[src/rtl/lm70_spi_responder.sv]
// lm70_spi_responder
// Sensor end of the LM70 SCK/CS/SIO link. Serialises {temp_i, 5'b11111}
// MSB-first on SIO while CS is low, then samples a 16-bit command word
// written by the master. SCK, CS and SIO are oversampled on clk, which must
// run at least 8x the SCK frequency.
//
// Optional feature macro: LM70_RESP_SHUTDOWN_EN
//   defined   : command 16'h00FF enters shutdown, 16'h0000 leaves it; in
//               shutdown the frame word is DEV_ID.
//   undefined : no command decode, shutdown_o stays 0.
//
// Ports
//   clk          system clock
//   rst_n        asynchronous active-low reset
//   cs_n_i       chip select from master (async, active-low)
//   sck_i        SPI clock from master (async, CPOL=0)
//   sio_i        SIO pad input (master write data)
//   sio_o        SIO pad output data
//   sio_oe       SIO pad output enable, 1 = drive
//   temp_i       11-bit two's-complement temperature, LSB = 0.25 C
//   shutdown_o   shutdown mode flag
//   frame_done_o one-clk pulse when a frame of >= 16 bits ends
//
// state | meaning
// IDLE  | waiting for an armed CS fall
// READ  | shifting the 16-bit frame word out on SIO
// WRITE | sampling the 16-bit command from SIO
// HOLD  | 32 bits seen, further SCK edges ignored until CS rises

module lm70_spi_responder #(
    parameter logic [15:0] DEV_ID = 16'h8100
) (
    input  logic        clk,
    input  logic        rst_n,
    input  logic        cs_n_i,
    input  logic        sck_i,
    input  logic        sio_i,
    output logic        sio_o,
    output logic        sio_oe,
    input  logic [10:0] temp_i,
    output logic        shutdown_o,
    output logic        frame_done_o
);

    typedef enum logic [1:0] {IDLE, READ, WRITE, HOLD} state_t;

    state_t      state_q, state_d;
    logic        cs_s1, cs_s2, cs_s3;
    logic        sck_s1, sck_s2, sck_s3;
    logic        sio_s1, sio_s2;
    logic        sync_valid;
    logic        armed_q, armed_d;
    logic [15:0] word_q, word_d;
    logic [15:0] cmd_q, cmd_d;
    logic [5:0]  bit_cnt_q, bit_cnt_d;
    logic        oe_q, oe_d;
    logic        done_q, done_d;
    logic        sd_q, sd_d;
    logic        sck_rise, sck_fall, cs_rise, cs_fall;

    always_ff @(posedge clk or negedge rst_n) begin
        if (!rst_n) begin
            cs_s1      <= 1'b1;
            cs_s2      <= 1'b1;
            cs_s3      <= 1'b1;
            sck_s1     <= 1'b0;
            sck_s2     <= 1'b0;
            sck_s3     <= 1'b0;
            sio_s1     <= 1'b0;
            sio_s2     <= 1'b0;
            sync_valid <= 1'b0;
        end else begin
            cs_s1      <= cs_n_i;
            cs_s2      <= cs_s1;
            cs_s3      <= cs_s2;
            sck_s1     <= sck_i;
            sck_s2     <= sck_s1;
            sck_s3     <= sck_s2;
            sio_s1     <= sio_i;
            sio_s2     <= sio_s1;
            sync_valid <= 1'b1;
        end
    end

    assign sck_rise = sck_s2 & ~sck_s3;
    assign sck_fall = ~sck_s2 & sck_s3;
    assign cs_rise  = cs_s2 & ~cs_s3;
    assign cs_fall  = ~cs_s2 & cs_s3;

    always_ff @(posedge clk or negedge rst_n) begin
        if (!rst_n) begin
            state_q   <= IDLE;
            armed_q   <= 1'b0;
            word_q    <= '0;
            cmd_q     <= '0;
            bit_cnt_q <= '0;
            oe_q      <= 1'b0;
            done_q    <= 1'b0;
            sd_q      <= 1'b0;
        end else begin
            state_q   <= state_d;
            armed_q   <= armed_d;
            word_q    <= word_d;
            cmd_q     <= cmd_d;
            bit_cnt_q <= bit_cnt_d;
            oe_q      <= oe_d;
            done_q    <= done_d;
            sd_q      <= sd_d;
        end
    end

    always_comb begin
        state_d   = state_q;
        word_d    = word_q;
        cmd_d     = cmd_q;
        bit_cnt_d = bit_cnt_q;
        oe_d      = oe_q;
        done_d    = 1'b0;
        sd_d      = sd_q;
        // The synchronisers reset to "CS high", so arming waits until
        // sync_valid shows that cs_s1/cs_s2 hold real pin samples. A CS held
        // low through reset therefore never opens a partial frame.
        armed_d   = armed_q | (sync_valid & cs_s1 & cs_s2);

        if (state_q == IDLE) begin
            if (cs_fall && armed_q) begin
                state_d   = READ;
                word_d    = sd_q ? DEV_ID : {temp_i, 5'b11111};
                bit_cnt_d = '0;
                oe_d      = 1'b1;
            end
        end else if (cs_rise) begin
            // CS wins over any SCK edge detected in the same clk.
            state_d = IDLE;
            oe_d    = 1'b0;
            done_d  = (bit_cnt_q >= 6'd16);
`ifdef LM70_RESP_SHUTDOWN_EN
            if (state_q == HOLD) begin
                if (cmd_q == 16'h00FF)      sd_d = 1'b1;
                else if (cmd_q == 16'h0000) sd_d = 1'b0;
            end
`endif
        end else begin
            unique case (state_q)
                READ: begin
                    if (sck_fall) word_d = {word_q[14:0], 1'b0};
                    if (sck_rise) begin
                        bit_cnt_d = bit_cnt_q + 6'd1;
                        if (bit_cnt_q == 6'd15) begin
                            state_d = WRITE;
                            oe_d    = 1'b0;
                        end
                    end
                end
                WRITE: begin
                    if (sck_rise) begin
                        cmd_d     = {cmd_q[14:0], sio_s2};
                        bit_cnt_d = bit_cnt_q + 6'd1;
                        if (bit_cnt_q == 6'd31) state_d = HOLD;
                    end
                end
                default: ;
            endcase
        end
    end

`ifndef LM70_RESP_SHUTDOWN_EN
    // Command is captured but has no consumer in this build.
    logic cmd_unused;
    assign cmd_unused = ^cmd_q;
`endif

    assign sio_o        = word_q[15];
    assign sio_oe       = oe_q;
    assign shutdown_o   = sd_q;
    assign frame_done_o = done_q;

endmodule

[config.mk]
export PLATFORM = ihp-sg13g2
export DESIGN_NAME = lm70_spi_responder
export DESIGN_NICKNAME = d
export VERILOG_FILES = /design/src/rtl/lm70_spi_responder.sv
export SDC_FILE = /design/constraint.sdc
export NUM_CORES = 1
export LEC_CHECK = 0
export BUFFER_PORTS_ARGS = -buffer_cell sg13g2_buf_2
export CAP_MARGIN = 20
export CORE_UTILIZATION = 63
export CTS_BUF_LIST = sg13g2_buf_8
export CTS_CLUSTER_DIAMETER = 60
export DETAILED_ROUTE_END_ITERATION = 10
export PLACE_DENSITY_LB_ADDON = 0.08
export SYNTH_ARGS = -nofsm -noshare
export SYNTH_HDL_FRONTEND = slang
export SYNTH_SLANG_ARGS = --single-unit
[constraint.sdc]
create_clock -name clk -period 1.9 [get_ports clk]
set_input_delay 0.095 -clock clk [delete_from_list [all_inputs] [get_ports clk]]
set_output_delay 0.095 -clock clk [all_outputs]
set_load 0.05 [all_outputs]
[ihp-sg13g2_excerpts/config.mk]
# Excerpt of ihp-sg13g2/config.mk
# The design's config.mk overrides what is set with ?=.
export DONT_USE_CELLS += \
sg13g2_lgcp_1 \
sg13g2_sighold \
sg13g2_slgcp_1 \
sg13g2_dfrbp_2
export CORE_MARGIN ?= 17.5
export PLACE_DENSITY ?= 0.65
export MIN_ROUTING_LAYER    ?= Metal2
export MAX_ROUTING_LAYER    ?= Metal5
[ihp-sg13g2_excerpts/tech.lef]
# Excerpt of ihp-sg13g2/lef/sg13g2_tech.lef
LAYER Metal1
  TYPE ROUTING ;
  DIRECTION HORIZONTAL ;
  PITCH 0.42 ;
  WIDTH 0.16 ;
END Metal1
LAYER Metal2
  TYPE ROUTING ;
  DIRECTION VERTICAL ;
  PITCH 0.48 ;
  WIDTH 0.20 ;
END Metal2
LAYER Metal3
  TYPE ROUTING ;
  DIRECTION HORIZONTAL ;
  PITCH 0.42 ;
  WIDTH 0.20 ;
END Metal3
LAYER Metal4
  TYPE ROUTING ;
  DIRECTION VERTICAL ;
  PITCH 0.48 ;
  WIDTH 0.20 ;
END Metal4
LAYER Metal5
  TYPE ROUTING ;
  DIRECTION HORIZONTAL ;
  PITCH 0.42 ;
  WIDTH 0.20 ;
END Metal5
# Excerpt of ihp-sg13g2/lef/sg13g2_stdcell.lef
SITE CoreSite
  CLASS CORE ;
  SIZE 0.48 BY 3.78 ;
END CoreSite
[ihp-sg13g2_excerpts/setRC.tcl]
# Excerpt of ihp-sg13g2/setRC.tcl
# Resistance in kohm and capacitance in pF, per um of wire. Final timing uses extracted values instead.
set_layer_rc -layer Metal2 -resistance 2.53519E-03 -capacitance 1.69121E-04
set_layer_rc -layer Metal3 -resistance 1.54329E-03 -capacitance 1.82832E-04
set_layer_rc -layer Metal4 -resistance 6.31424E-04 -capacitance 1.66454E-04
set_layer_rc -layer Metal5 -resistance 6.84051E-04 -capacitance 8.57431E-05
set_wire_rc -signal -resistance 2.07259E-03 -capacitance 1.73072E-04
set_wire_rc -clock -resistance 2.48603E-03 -capacitance 1.44812E-04
[ihp-sg13g2_excerpts/cells.lib]
/* Excerpt of the cell library that the flow read, with its values unchanged. Cells: for some kinds
   of gate, the type with the most total area after synthesis of the first run. It also covers part
   of the worst setup path after synthesis of the first run. Some of that path's arcs have their
   delay table, with only the index points near the path's slews and loads. Where several tables fit
   an arc's edges, the slowest sets its delay; tables that set no delay on this path are left out.
   The other tables are samples, cut to their first index points. Everything else is left out. */
/* ihp-sg13g2/lib/sg13g2_stdcell_typ_1p20V_25C.lib */
library (sg13g2_stdcell_typ_1p20V_25C) {
  delay_model : table_lookup;
  capacitive_load_unit (1,pf);
  leakage_power_unit : "1pW";
  time_unit : "1ns";
  voltage_unit : "1V";
  input_threshold_pct_fall : 50;
  input_threshold_pct_rise : 50;
  nom_temperature : 25;
  nom_voltage : 1.2;
  output_threshold_pct_fall : 50;
  output_threshold_pct_rise : 50;
  slew_lower_threshold_pct_fall : 20;
  slew_lower_threshold_pct_rise : 20;
  slew_upper_threshold_pct_fall : 80;
  slew_upper_threshold_pct_rise : 80;
  operating_conditions (sg13g2_stdcell_typ_1p20V_25C) {
    process : 1;
    temperature : 25;
    voltage : 1.2;
  }
  power_lut_template (POWER_7x7ds1) {
    variable_1 : input_transition_time;
    variable_2 : total_output_net_capacitance;
  }
  lu_table_template (TIMING_DELAY_7x7ds1) {
    variable_1 : input_net_transition;
    variable_2 : total_output_net_capacitance;
  }
  power_lut_template (passive_POWER_7x1ds1) {
    variable_1 : input_transition_time;
  }
  cell (sg13g2_buf_2) {
    area : 9.072;
    pin (X) {
      direction : "output";
      function : "A";
      max_capacitance : 0.6;
      timing () {
        related_pin : "A";
        timing_sense : positive_unate;
        timing_type : combinational;
        cell_rise (TIMING_DELAY_7x7ds1) {
          index_1 ("0.0186, 0.0966, 0.174");
          index_2 ("0.001, 0.0468");
          values ( \
            "0.0560683, 0.126202", \
            "0.0935084, 0.164723", \
            "0.117733, 0.190429" \
          );
        }
      }
    }
    pin (A) {
      direction : "input";
      capacitance : 0.00261926;
    }
  }
  cell (sg13g2_buf_4) {
    area : 14.5152;
    pin (X) {
      direction : "output";
      function : "A";
      max_capacitance : 1.2;
      timing () {
        related_pin : "A";
        timing_sense : positive_unate;
        timing_type : combinational;
        cell_rise (TIMING_DELAY_7x7ds1) {
          index_1 ("0.0186, 0.0966, 0.174");
          index_2 ("0.001, 0.0936");
          values ( \
            "0.0708627, 0.146472", \
            "0.112562, 0.189354", \
            "0.142069, 0.221334" \
          );
        }
      }
    }
    pin (A) {
      direction : "input";
      capacitance : 0.00370215;
    }
  }
  cell (sg13g2_dfrbpq_1) {
    area : 48.9888;
    cell_leakage_power : 510.516;
    pin (Q) {
      direction : "output";
      function : "IQ";
      max_capacitance : 0.3;
      timing () {
        related_pin : "CLK";
        timing_sense : non_unate;
        timing_type : rising_edge;
        cell_rise (TIMING_DELAY_7x7ds1) {
          index_1 ("0.0186, 0.0966");
          index_2 ("0.0234, 0.039");
          values ( \
            "0.221556, 0.264872", \
            "0.259702, 0.303134" \
          );
        }
      }
    }
    pin (CLK) {
      direction : "input";
      capacitance : 0.00276968;
      internal_power () {
        rise_power (passive_POWER_7x1ds1) {
          index_1 ("0.0186, 0.0966, 0.174");
          values ( \
            "0.0110468, 0.0106605, 0.0106869" \
          );
        }
      }
    }
    pin (D) {
      direction : "input";
      capacitance : 0.00141962;
    }
    pin (RESET_B) {
      direction : "input";
      capacitance : 0.00508666;
    }
    ff (IQ,IQN) {
      clear : "RESET_B'";
      clocked_on : "CLK";
      next_state : "D";
    }
  }
  cell (sg13g2_mux2_1) {
    area : 18.144;
    cell_leakage_power : 246.339;
    pin (X) {
      direction : "output";
      function : "(!S*A0)+(S*A1)";
      max_capacitance : 0.3;
      timing () {
        related_pin : "A0";
        timing_sense : positive_unate;
        timing_type : combinational;
        cell_fall (TIMING_DELAY_7x7ds1) {
          index_1 ("0.0186, 0.0966, 0.174");
          index_2 ("0.001, 0.0234");
          values ( \
            "0.0971854, 0.171616", \
            "0.128783, 0.204304", \
            "0.152721, 0.23051" \
          );
        }
      }
      timing () {
        related_pin : "S";
        timing_sense : negative_unate;
        timing_type : combinational;
        when : "(A0 * !A1)";
        cell_fall (TIMING_DELAY_7x7ds1) {
          index_1 ("0.0186, 0.0966");
          index_2 ("0.001, 0.0234, 0.039");
          values ( \
            "0.138607, 0.204684, 0.240811", \
            "0.171992, 0.237997, 0.274246" \
          );
        }
      }
      internal_power () {
        related_pin : "S";
        rise_power (POWER_7x7ds1) {
          index_1 ("0.0186, 0.0966");
          index_2 ("0.001, 0.0234");
          values ( \
            "0.00907677, 0.00945737", \
            "0.00898543, 0.00934673" \
          );
        }
      }
    }
    pin (A0) {
      direction : "input";
      capacitance : 0.00278055;
    }
    pin (A1) {
      direction : "input";
      capacitance : 0.00288461;
    }
    pin (S) {
      direction : "input";
      capacitance : 0.00505031;
    }
  }
  cell (sg13g2_nand2b_1) {
    area : 9.072;
    cell_leakage_power : 128.618;
    pin (Y) {
      direction : "output";
      function : "!(!A_N*B)";
      max_capacitance : 0.3;
    }
    pin (A_N) {
      direction : "input";
      capacitance : 0.00224218;
    }
    pin (B) {
      direction : "input";
      capacitance : 0.00302537;
    }
  }
  cell (sg13g2_nor2_1) {
    area : 7.2576;
    cell_leakage_power : 82.9235;
    pin (Y) {
      direction : "output";
      function : "!(A+B)";
      max_capacitance : 0.3;
    }
    pin (A) {
      direction : "input";
      capacitance : 0.00304068;
    }
    pin (B) {
      direction : "input";
      capacitance : 0.00291906;
    }
  }
  cell (sg13g2_or2_1) {
    area : 9.072;
    pin (X) {
      direction : "output";
      function : "(A+B)";
      max_capacitance : 0.3;
      timing () {
        related_pin : "B";
        timing_sense : positive_unate;
        timing_type : combinational;
        cell_rise (TIMING_DELAY_7x7ds1) {
          index_1 ("0.0966, 0.174");
          index_2 ("0.001, 0.0234, 0.039");
          values ( \
            "0.0863646, 0.152687, 0.196159", \
            "0.107793, 0.174958, 0.218268" \
          );
        }
      }
    }
    pin (A) {
      direction : "input";
      capacitance : 0.00246875;
    }
    pin (B) {
      direction : "input";
      capacitance : 0.00229712;
    }
  }
}
# Yosys cells after proc, flatten, opt, wreduce, memory -nomap -nowiden

Index checks and enable logic that the tools add are counted.

Bitwise operators: 11
Add/sub/neg operators: 1
Reduce and logical (&&, ||, !) cells: 15
Multiplexer cells: 26
$lt $le $gt $ge: 1
Equality and inequality tests: 10

Operators with widths:

| cell                                                                    | count |
|---|---|
| 16-bit two-way mux                                                      | 5 |
| 6-bit two-way mux                                                       | 5 |
| 4-bit inequality test, second input constant                            | 4 |
| 2-bit two-way mux                                                       | 7 |
| 4-bit AND reduction                                                     | 3 |
| 3-bit nonzero test                                                      | 3 |
| 1-bit two-way mux                                                       | 8 |
| 2-bit nonzero test                                                      | 4 |
| 6-bit by 1-bit adder with 6-bit output, second input constant           | 1 |
| 1-bit AND                                                               | 6 |
| 6-bit by 4-bit == test with 1-bit output, second input constant         | 1 |
| 6-bit by 5-bit == test with 1-bit output, second input constant         | 1 |
| 6-bit by 5-bit >= comparator with 1-bit output, second input constant   | 1 |
| 6-bit AND reduction                                                     | 1 |
| 2-bit by 1-bit inequality test with 1-bit output, second input constant | 2 |
| 1-bit NOT                                                               | 4 |
| 2-bit one-hot mux with 2 select lines                                   | 1 |
| 4-bit nonzero test                                                      | 1 |
| 2-bit by 1-bit == test with 1-bit output, second input constant         | 1 |
| 2-bit == test, second input constant                                    | 1 |
| 2-bit logical NOT                                                       | 1 |
| 2-bit OR reduction                                                      | 1 |
| 1-bit logical AND                                                       | 1 |
| 1-bit OR                                                                | 1 |

Bits in registers: 34
Input port bits: 16
Word-level logic and storage cells: 77
Output and inout port bits: 4

# Longest topological paths before layout

Gate-level depths: netlist of the first run.

Depth in word-level cells: 6
Gate-level depth with buffers: 6

# Worst setup path before layout of the first run

Ideal clock, no wire load.

Path type: register to register
From: register state_q[1]
To: register word_q[15]
Data arrival time: 0.868 ns
Library setup time: 0.123 ns
Clock period less this slack: 0.991 ns
Path buffers: 2
Setup slack: 0.909 ns
Stages on the path, launching flop included: 6
Path through: dfrbpq_1 or2_1 buf_4 buf_2 mux2_1 mux2_1

Longest elaborated chain between the ends: 3
Elaborated cells between the ends (all ways): 8

Ends and longest elaborated chain:

| what                                                                                                    | RTL line | text |
|---|---|---|
| start, declared                                                                                         | 47       | `state_t state_q, state_d;` |
| start signal, assigned                                                                                  | 101      | `state_q <= state_d;` |
| 2-bit by 1-bit == test with 1-bit output or 2-bit logical NOT (tied branches)                           | 144, 125 |  |
| 2-bit nonzero test (no source line) or 2-bit by 1-bit inequality test with 1-bit output (tied branches) | -        |  |
| 4-bit AND reduction (no source line)                                                                    | -        |  |
| end signal, assigned                                                                                    | 103      | `word_q <= word_d;` |
| end, declared                                                                                           | 53       | `logic [15:0] word_q, word_d;` |

Several ways; a longest one is shown, not always the timed one.
A chain may end at the register's enable or synchronous reset.

# Final worst setup path of the first run

From: register state_q[1]
To: register word_q[11]

The elaborated chain is that of the path after synthesis.

# The excerpt's cells in the synthesized netlist of the first run

Instances and area:

| cell type        | count | area (um2) |
|---|---|---|
| dfrbpq_1         | 34    | 1665.6 |
| mux2_1           | 26    | 471.7 |
| nand2b_1         | 8     | 72.6 |
| nor2_1           | 9     | 65.3 |
| or2_1            | 2     | 18.1 |
| buf_4            | 1     | 14.5 |
| buf_2            | 1     | 9.1 |
| other types (22) | 52    | 513.4 |
| total            | 133   | 2830.4 |

# Worst setup path after synthesis of the first run, arc by arc

Ideal clock, no wire load.

Path type: register to register
Clock arrival at the launching flip-flop: 0.0000 ns

Arc by arc:

| cell type | pins     | edge in and out | slew at the input (ns) | fanout | output load (pF) | cell delay (ns) |
|---|---|---|---|---|---|---|
| dfrbpq_1  | CLK to Q | rise to rise    | 0.0000                 | 8      | 0.0255           | 0.2183 |
| or2_1     | B to X   | rise to rise    | 0.1116                 | 2      | 0.0096           | 0.1161 |
| buf_4     | A to X   | rise to rise    | 0.0514                 | 10     | 0.0485           | 0.1275 |
| buf_2     | A to X   | rise to rise    | 0.0650                 | 10     | 0.0345           | 0.1302 |
| mux2_1    | S to X   | rise to fall    | 0.0810                 | 1      | 0.0027           | 0.1704 |
| mux2_1    | A0 to X  | fall to fall    | 0.0347                 | 1      | 0.0014           | 0.1051 |

Data arrival time: 0.8677 ns
Required time: 1.7766 ns
Setup slack: 0.9089 ns

==> results of run 1 <==
## state kept, by name, indices dropped and copies added, names as in the netlist
name          flops
bit_cnt_q         6
word_q           16
sck_s3            1
cs_s2             1
state_q           2
cs_s1             1
sio_oe            1
frame_done_o      1
sck_s1            1
sck_s2            1
cs_s3             1
sync_valid        1
armed_q           1
## layout by cell type, fill, tap and decap left out, types with 2 or more instances in the layout
cell      count
mux2_1       26
dfrbpq_1     34
o21ai_1       6
nor3_1        6
buf_2        17
a22oi_1       3
buf_8         9
a21o_1        3
and2_1        3
nand2b_1      8
nor2_2        2
nand2_1       2
or2_1         2
inv_1        14
buf_1         8
nor2_1        9
a21oi_1       6
## metal layers
layer   wire length, µm  track usage [%]  part of all wire [%]
Metal5                0                0                     0
Metal3             1687            8.496                    40
Metal4               99                0                   2.4
Metal2             2384            18.14                    57
## logic make-up (layout without fill, tap and decap cells)
logic type / Yosys count / in the layout / share of synthesized area, %
simple gates: 38 / 38 / 12.63
flops: 34 / 34 / 58.85
mux: 26 / 26 / 16.67
compound gates: 20 / 20 / 7.368
buf+inv: 12 / 48 / 3.462
other cells: 2 / 2 / 0.5128
xor+xnor: 1 / 1 / 0.5128
## final timing paths
| kind | from | to | slack (ps) |
|---|---|---|---|
| min in group asynchronous | rst_n | state_q[1] | 170 |
| setup reg to reg | state_q[1] | word_q[11] | 510 |
| setup / recovery | state_q[1] | word_q[11] | 510 |
| hold reg to reg | cs_s1 | cs_s2 | 210 |
| max in group asynchronous | rst_n | word_q[12] | 1210 |
| hold / removal | sck_i | sck_s1 | 20 |
## final cells by class
class                      count  area, µm²
timing repair buffer          25      212.3
tie                            2      14.52
clock buffer                   9      212.3
fill                         172       1054
inverter                       8      43.55
sequential                    34       1666
multi-input combinational     85       1052
clock inverter                 6      32.66
## report_power, final
part	switching, mW	total (mW)	internal, mW
Sequential	0.0961	1.35	1.25
Clock	0.200	0.556	0.356
Combinational	0.199	0.443	0.244
Total	0.494	2.35	1.85
## per-stage QoR
step	setup WS, ps	power [mW]	util [%]	cell area [µm²]
after floorplan	908.9	1.695	-	2830
after global placement	569.3	1.767	69.70	2988
after detailed placement	550.9	1.795	69.70	2988
after global routing	382.2	2.459	75.41	3233
final	512.0	2.349	75.41	3233
after CTS	508.1	2.365	75.41	3233
## Yosys cell counts (2+ instances only)
library cell,number
inv_1,8
nand2b_1,8
a21o_1,3
nor2_2,2
dfrbpq_1,34
nor3_1,6
a21oi_1,6
nor2_1,9
o21ai_1,6
and2_1,3
a22oi_1,3
nand2_1,2
or2_1,2
mux2_1,26
## worst max-delay path: cells and delay by family (launching register included)
kind            cells  cell delay [ps]
mux                 1              200
compound gates      1              210
flops               1              260
buf+inv             1              230
simple gates        2              370
==> impl_metrics.env, run 1 <==
export IMPL_status="complete, no violations"
export IMPL_critPathRequiredTime_ps=1950
export IMPL_start_util_pct=66.02
export IMPL_crit_chain="or2_1 -> nor2_2 -> a21oi_2 -> buf_1 -> mux2_1"
export IMPL_n_antenna_cell=0
export IMPL_hold_depth=1
export IMPL_drive_above_1_share_pct=18.93
export IMPL_core_area_um2=4287
export IMPL_cts_root_buf="buf_8"
export IMPL_area_growth_pct=14.23
export IMPL_place_hpwl_mm=2.883
export IMPL_relSlewSlack_pct=89.44
export IMPL_clock_sinks=34
export IMPL_gr_total_overflow=0
export IMPL_grt_max_degree=9
export IMPL_slowest_delay_ps=260
export IMPL_clk_path_buf_depth=2
export IMPL_fin_nets=181
export IMPL_grt_pass1_wl_mm=7.092
export IMPL_post_route_drc_count=0
export IMPL_drtIter0Drc=60
export IMPL_die_width_um=102.0
export IMPL_grt_use_total_pct=6.315
export IMPL_holdWs_ps=16.84
export IMPL_drv_fanout=0
export IMPL_drtPass1Iterations=4
export IMPL_yosysWarnings=1
export IMPL_synth_top_area_cell="dfrbpq_1"
export IMPL_postRouteAntennaNets=0
export IMPL_io_buffers=17
export IMPL_worst_pin_slew_ps=264.7
export IMPL_antenna_found_initial=0
export IMPL_fin_cells=169
export IMPL_crit_arrival_ps=1430
export IMPL_tritoncts="built"
export IMPL_reg2regPathDepth=5
export IMPL_synthFlopType="dfrbpq_1"
export IMPL_row_count=17
export IMPL_synth_cell_types=29
export IMPL_leakage_nw=89.79
export IMPL_cts_clk_slew_worst_paths_ps=30
export IMPL_cts_max_level=3
export IMPL_final_hold_viol_count=0
export IMPL_wirelength_mm=4.171
export IMPL_slowest_stage="dfrbpq_1"
export IMPL_placed_cells=154
export IMPL_cp_start_kind="flop"
export IMPL_fin_skew_ps=3.082
export IMPL_pwr_density_cell_nw_per_um2=726.6
export IMPL_fp_dieH_um=102.0
export IMPL_netlist_top_cells_area="dfrbpq_1 59%, mux2_1 17%, nand2b_1 2.6%, nor2_1 2.3%, a21oi_1 1.9%"
export IMPL_timing_fmax_mhz=720.4
export IMPL_post_route_min_period_ps=1388
export IMPL_gp_congestion=0.4869
export IMPL_via_count=1040
export IMPL_vdd_ir_drop_max_mv=2.855
export IMPL_rsz0062_at_grt="no"
export IMPL_wl_per_cell_um=24.68
export IMPL_postSynthAreaPerCell_um2=21.28
export IMPL_hold_path_class="in2reg"
export IMPL_clock_latency_ps=170
export IMPL_cp_end_kind="flop"
export IMPL_ys_seq_elements=34
export IMPL_io_pins=20
export IMPL_fin_tns_setup_ps=0
export IMPL_crit_type="reg2reg"
export IMPL_fin_crit_sh_pct=73.06
export IMPL_dieArea_um2=10410
export IMPL_maxCapViolCount=0
export IMPL_synthesis_area_um2=2830
export IMPL_synthCells=133
export IMPL_finalSetupViolations=0
export IMPL_postCtsHoldBufs=0
export IMPL_synthDominantCellAreaShare_pct=58.85
export IMPL_slew_violations=0
export IMPL_cts_resized=0
export IMPL_tap_cell_count=0
export IMPL_syn_nets=149
export IMPL_cp_max_fo=8
export IMPL_postCtsSetupBuffers=0
export IMPL_vias_per_cell=6.154
export IMPL_cts_made_buffers=9
export IMPL_grt_pass1_vias=1106
export IMPL_ys_seq_area_share_pct=58.85
Note: power is estimated with default switching activity, not from simulation.
==> inputs of run 2 (changes only) <==
--- a/config.mk
+++ b/config.mk
@@ -7,7 +7,7 @@
 export LEC_CHECK = 0
 export BUFFER_PORTS_ARGS = -buffer_cell sg13g2_buf_2
 export CAP_MARGIN = 20
-export CORE_UTILIZATION = 63
+export CORE_UTILIZATION = 53
 export CTS_BUF_LIST = sg13g2_buf_8
 export CTS_CLUSTER_DIAMETER = 60
 export DETAILED_ROUTE_END_ITERATION = 10
==> constraint.sdc (replaced) <==
create_clock -name clk -period 1.2 [get_ports clk]
set_input_delay 0.06 -clock clk [delete_from_list [all_inputs] [get_ports clk]]
set_output_delay 0.06 -clock clk [all_outputs]
set_load 0.05 [all_outputs]
==> impl_metrics.env, run 2 (synthesized netlist as in run 1, its figures left out) <==
export IMPL_post_route_min_period_ps=1063
export IMPL_postCtsHoldBufs=2
export IMPL_relSlewSlack_pct=89.04
export IMPL_dieArea_um2=11680
export IMPL_worst_pin_slew_ps=274.9
export IMPL_slew_violations=0
export IMPL_final_hold_viol_count=0
export IMPL_drtPass1Iterations=3
export IMPL_reg2regPathDepth=4
export IMPL_critPathRequiredTime_ps=1230
export IMPL_wl_per_cell_um=22.19
export IMPL_largestRegisters="word_q (16), bit_cnt_q (6), state_q (2)"
export IMPL_hold_path_class="in2async"
export IMPL_fillers=229
export IMPL_timing_fmax_mhz=940.9
export IMPL_drv_fanout=0
export IMPL_start_util_pct=57.40
export IMPL_grt_max_degree=9
export IMPL_drive_above_1_share_pct=19.43
export IMPL_postRouteAntennaNets=0
export IMPL_reg2reg_to="state_q[0]"
export IMPL_tritoncts="built"
export IMPL_cts_resized=0
export IMPL_n_antenna_cell=0
export IMPL_cts_made_buffers=9
export IMPL_fp_dieH_um=108.1
export IMPL_clock_sinks=34
export IMPL_gp_congestion=0.4684
export IMPL_grt_use_total_pct=5.221
export IMPL_pwr_density_cell_nw_per_um2=1126
export IMPL_top_register="word_q"
export IMPL_tap_cell_count=0
export IMPL_core_area_um2=4932
export IMPL_largest_register_ffs=16
export IMPL_rsz0062_at_grt="no"
export IMPL_rrSetupSlack_ps=140
export IMPL_place_hpwl_mm=2.958
export IMPL_crit_type="reg2reg"
export IMPL_cts_root_buf="buf_8"
export IMPL_cp_max_fo=6
export IMPL_antenna_found_initial=0
export IMPL_finalSetupViolations=0
export IMPL_layout_common_cells="34 x dfrbpq_1, 26 x mux2_1, 19 x buf_2"
export IMPL_grt_pass1_vias=1165
export IMPL_fin_crit_sh_pct=88.57
export IMPL_r2r_start="bit_cnt_q[0]"
export IMPL_crit_arrival_ps=1090
export IMPL_use_metal4_pct=0
export IMPL_final_cell_area_um2=3299
export IMPL_clk_path_buf_depth=2
export IMPL_cts_clk_slew_worst_paths_ps=30
export IMPL_cp_end_kind="flop"
export IMPL_grt_pass1_wl_mm=6.775
export IMPL_die_width_um=108.1
export IMPL_grtUsagemetal3_pct=8.832
export IMPL_grt_use_metal2_pct=12.51
export IMPL_fin_skew_ps=2.183
export IMPL_postCtsSetupBuffers=0
export IMPL_via_count=1004
export IMPL_drtIter0Drc=44
export IMPL_io_pins=20
export IMPL_status="complete, no violations"
export IMPL_fin_nets=187
export IMPL_grt_busiest_layer="Metal2"
export IMPL_final_common_cell="dfrbpq_1"
export IMPL_row_count=18
export IMPL_post_route_drc_count=0
export IMPL_area_growth_pct=16.54
export IMPL_place_area_um2=3021
export IMPL_fin_tns_setup_ps=0
export IMPL_vdd_ir_drop_max_mv=6.375
export IMPL_leakage_nw=124.4
export IMPL_wirelength_mm=3.883
export IMPL_clock_latency_ps=160
export IMPL_gr_total_overflow=0
export IMPL_maxCapViolCount=0
export IMPL_cts_max_level=3
export IMPL_io_buffers=17
export IMPL_vias_per_cell=5.737
export IMPL_cp_start_kind="flop"
[run 2: layer usage]
| metal | routed length (µm) | vias to the layer above |
|---|---|---|
| Metal2 | 2067 | 430 |
| Metal3 | 1776 | 6 |
| Metal4 | 40 | 0 |
| Metal5 | 0 | - |
| Metal1 | - | 568 |
[run 2: worst max-delay path, cell delays in order (launching register included)]
cell and delay, ps:
dfrbpq_1 230, nand4_1 280, nor3_1 210, a21oi_1 110, nor3_1 90
[run 2: how the worst max path moves through the flow]
stage                               to    startpoint  slack, ps
final                       state_q[0]  bit_cnt_q[0]        140
after global routing        state_q[0]  bit_cnt_q[0]         10
after CTS                   state_q[0]  bit_cnt_q[0]        150
after detailed placement    state_q[0]  bit_cnt_q[0]        160
after global placement    bit_cnt_q[1]    state_q[1]        190
after floorplan             word_q[15]    state_q[1]        210
[run 2: final cells by class]
cell class,instances,area [µm²],share of cell area (%)
tie cells,2,14.52,0.4400
inverters,8,43.55,1.320
flip-flops and latches,34,1666,50.50
repair buffers,31,277.6,8.416
multi-input cells,85,1052,31.90
clock inverters,6,32.66,0.9901
clock buffers,9,212.3,6.436
[run 2: metrics by stage]
stage	std cells	hold slack (ps)	setup slack, ps	util (%)	power, mW
after floorplan	133	92.23	208.9	-	2.683
after global placement	158	151.4	194.6	61.26	2.817
after global routing	175	122.9	9.608	66.89	3.892
after CTS	175	122.2	148.7	66.89	3.747
final	175	129.9	137.2	66.89	3.713
after detailed placement	158	155.0	160.4	61.26	2.854
[run 2: report_power, final]
group | switching (mW) | internal, mW
sequential | 0.135 | 1.99
clock | 0.309 | 0.564
combinational | 0.318 | 0.402
total | 0.762 | 2.95
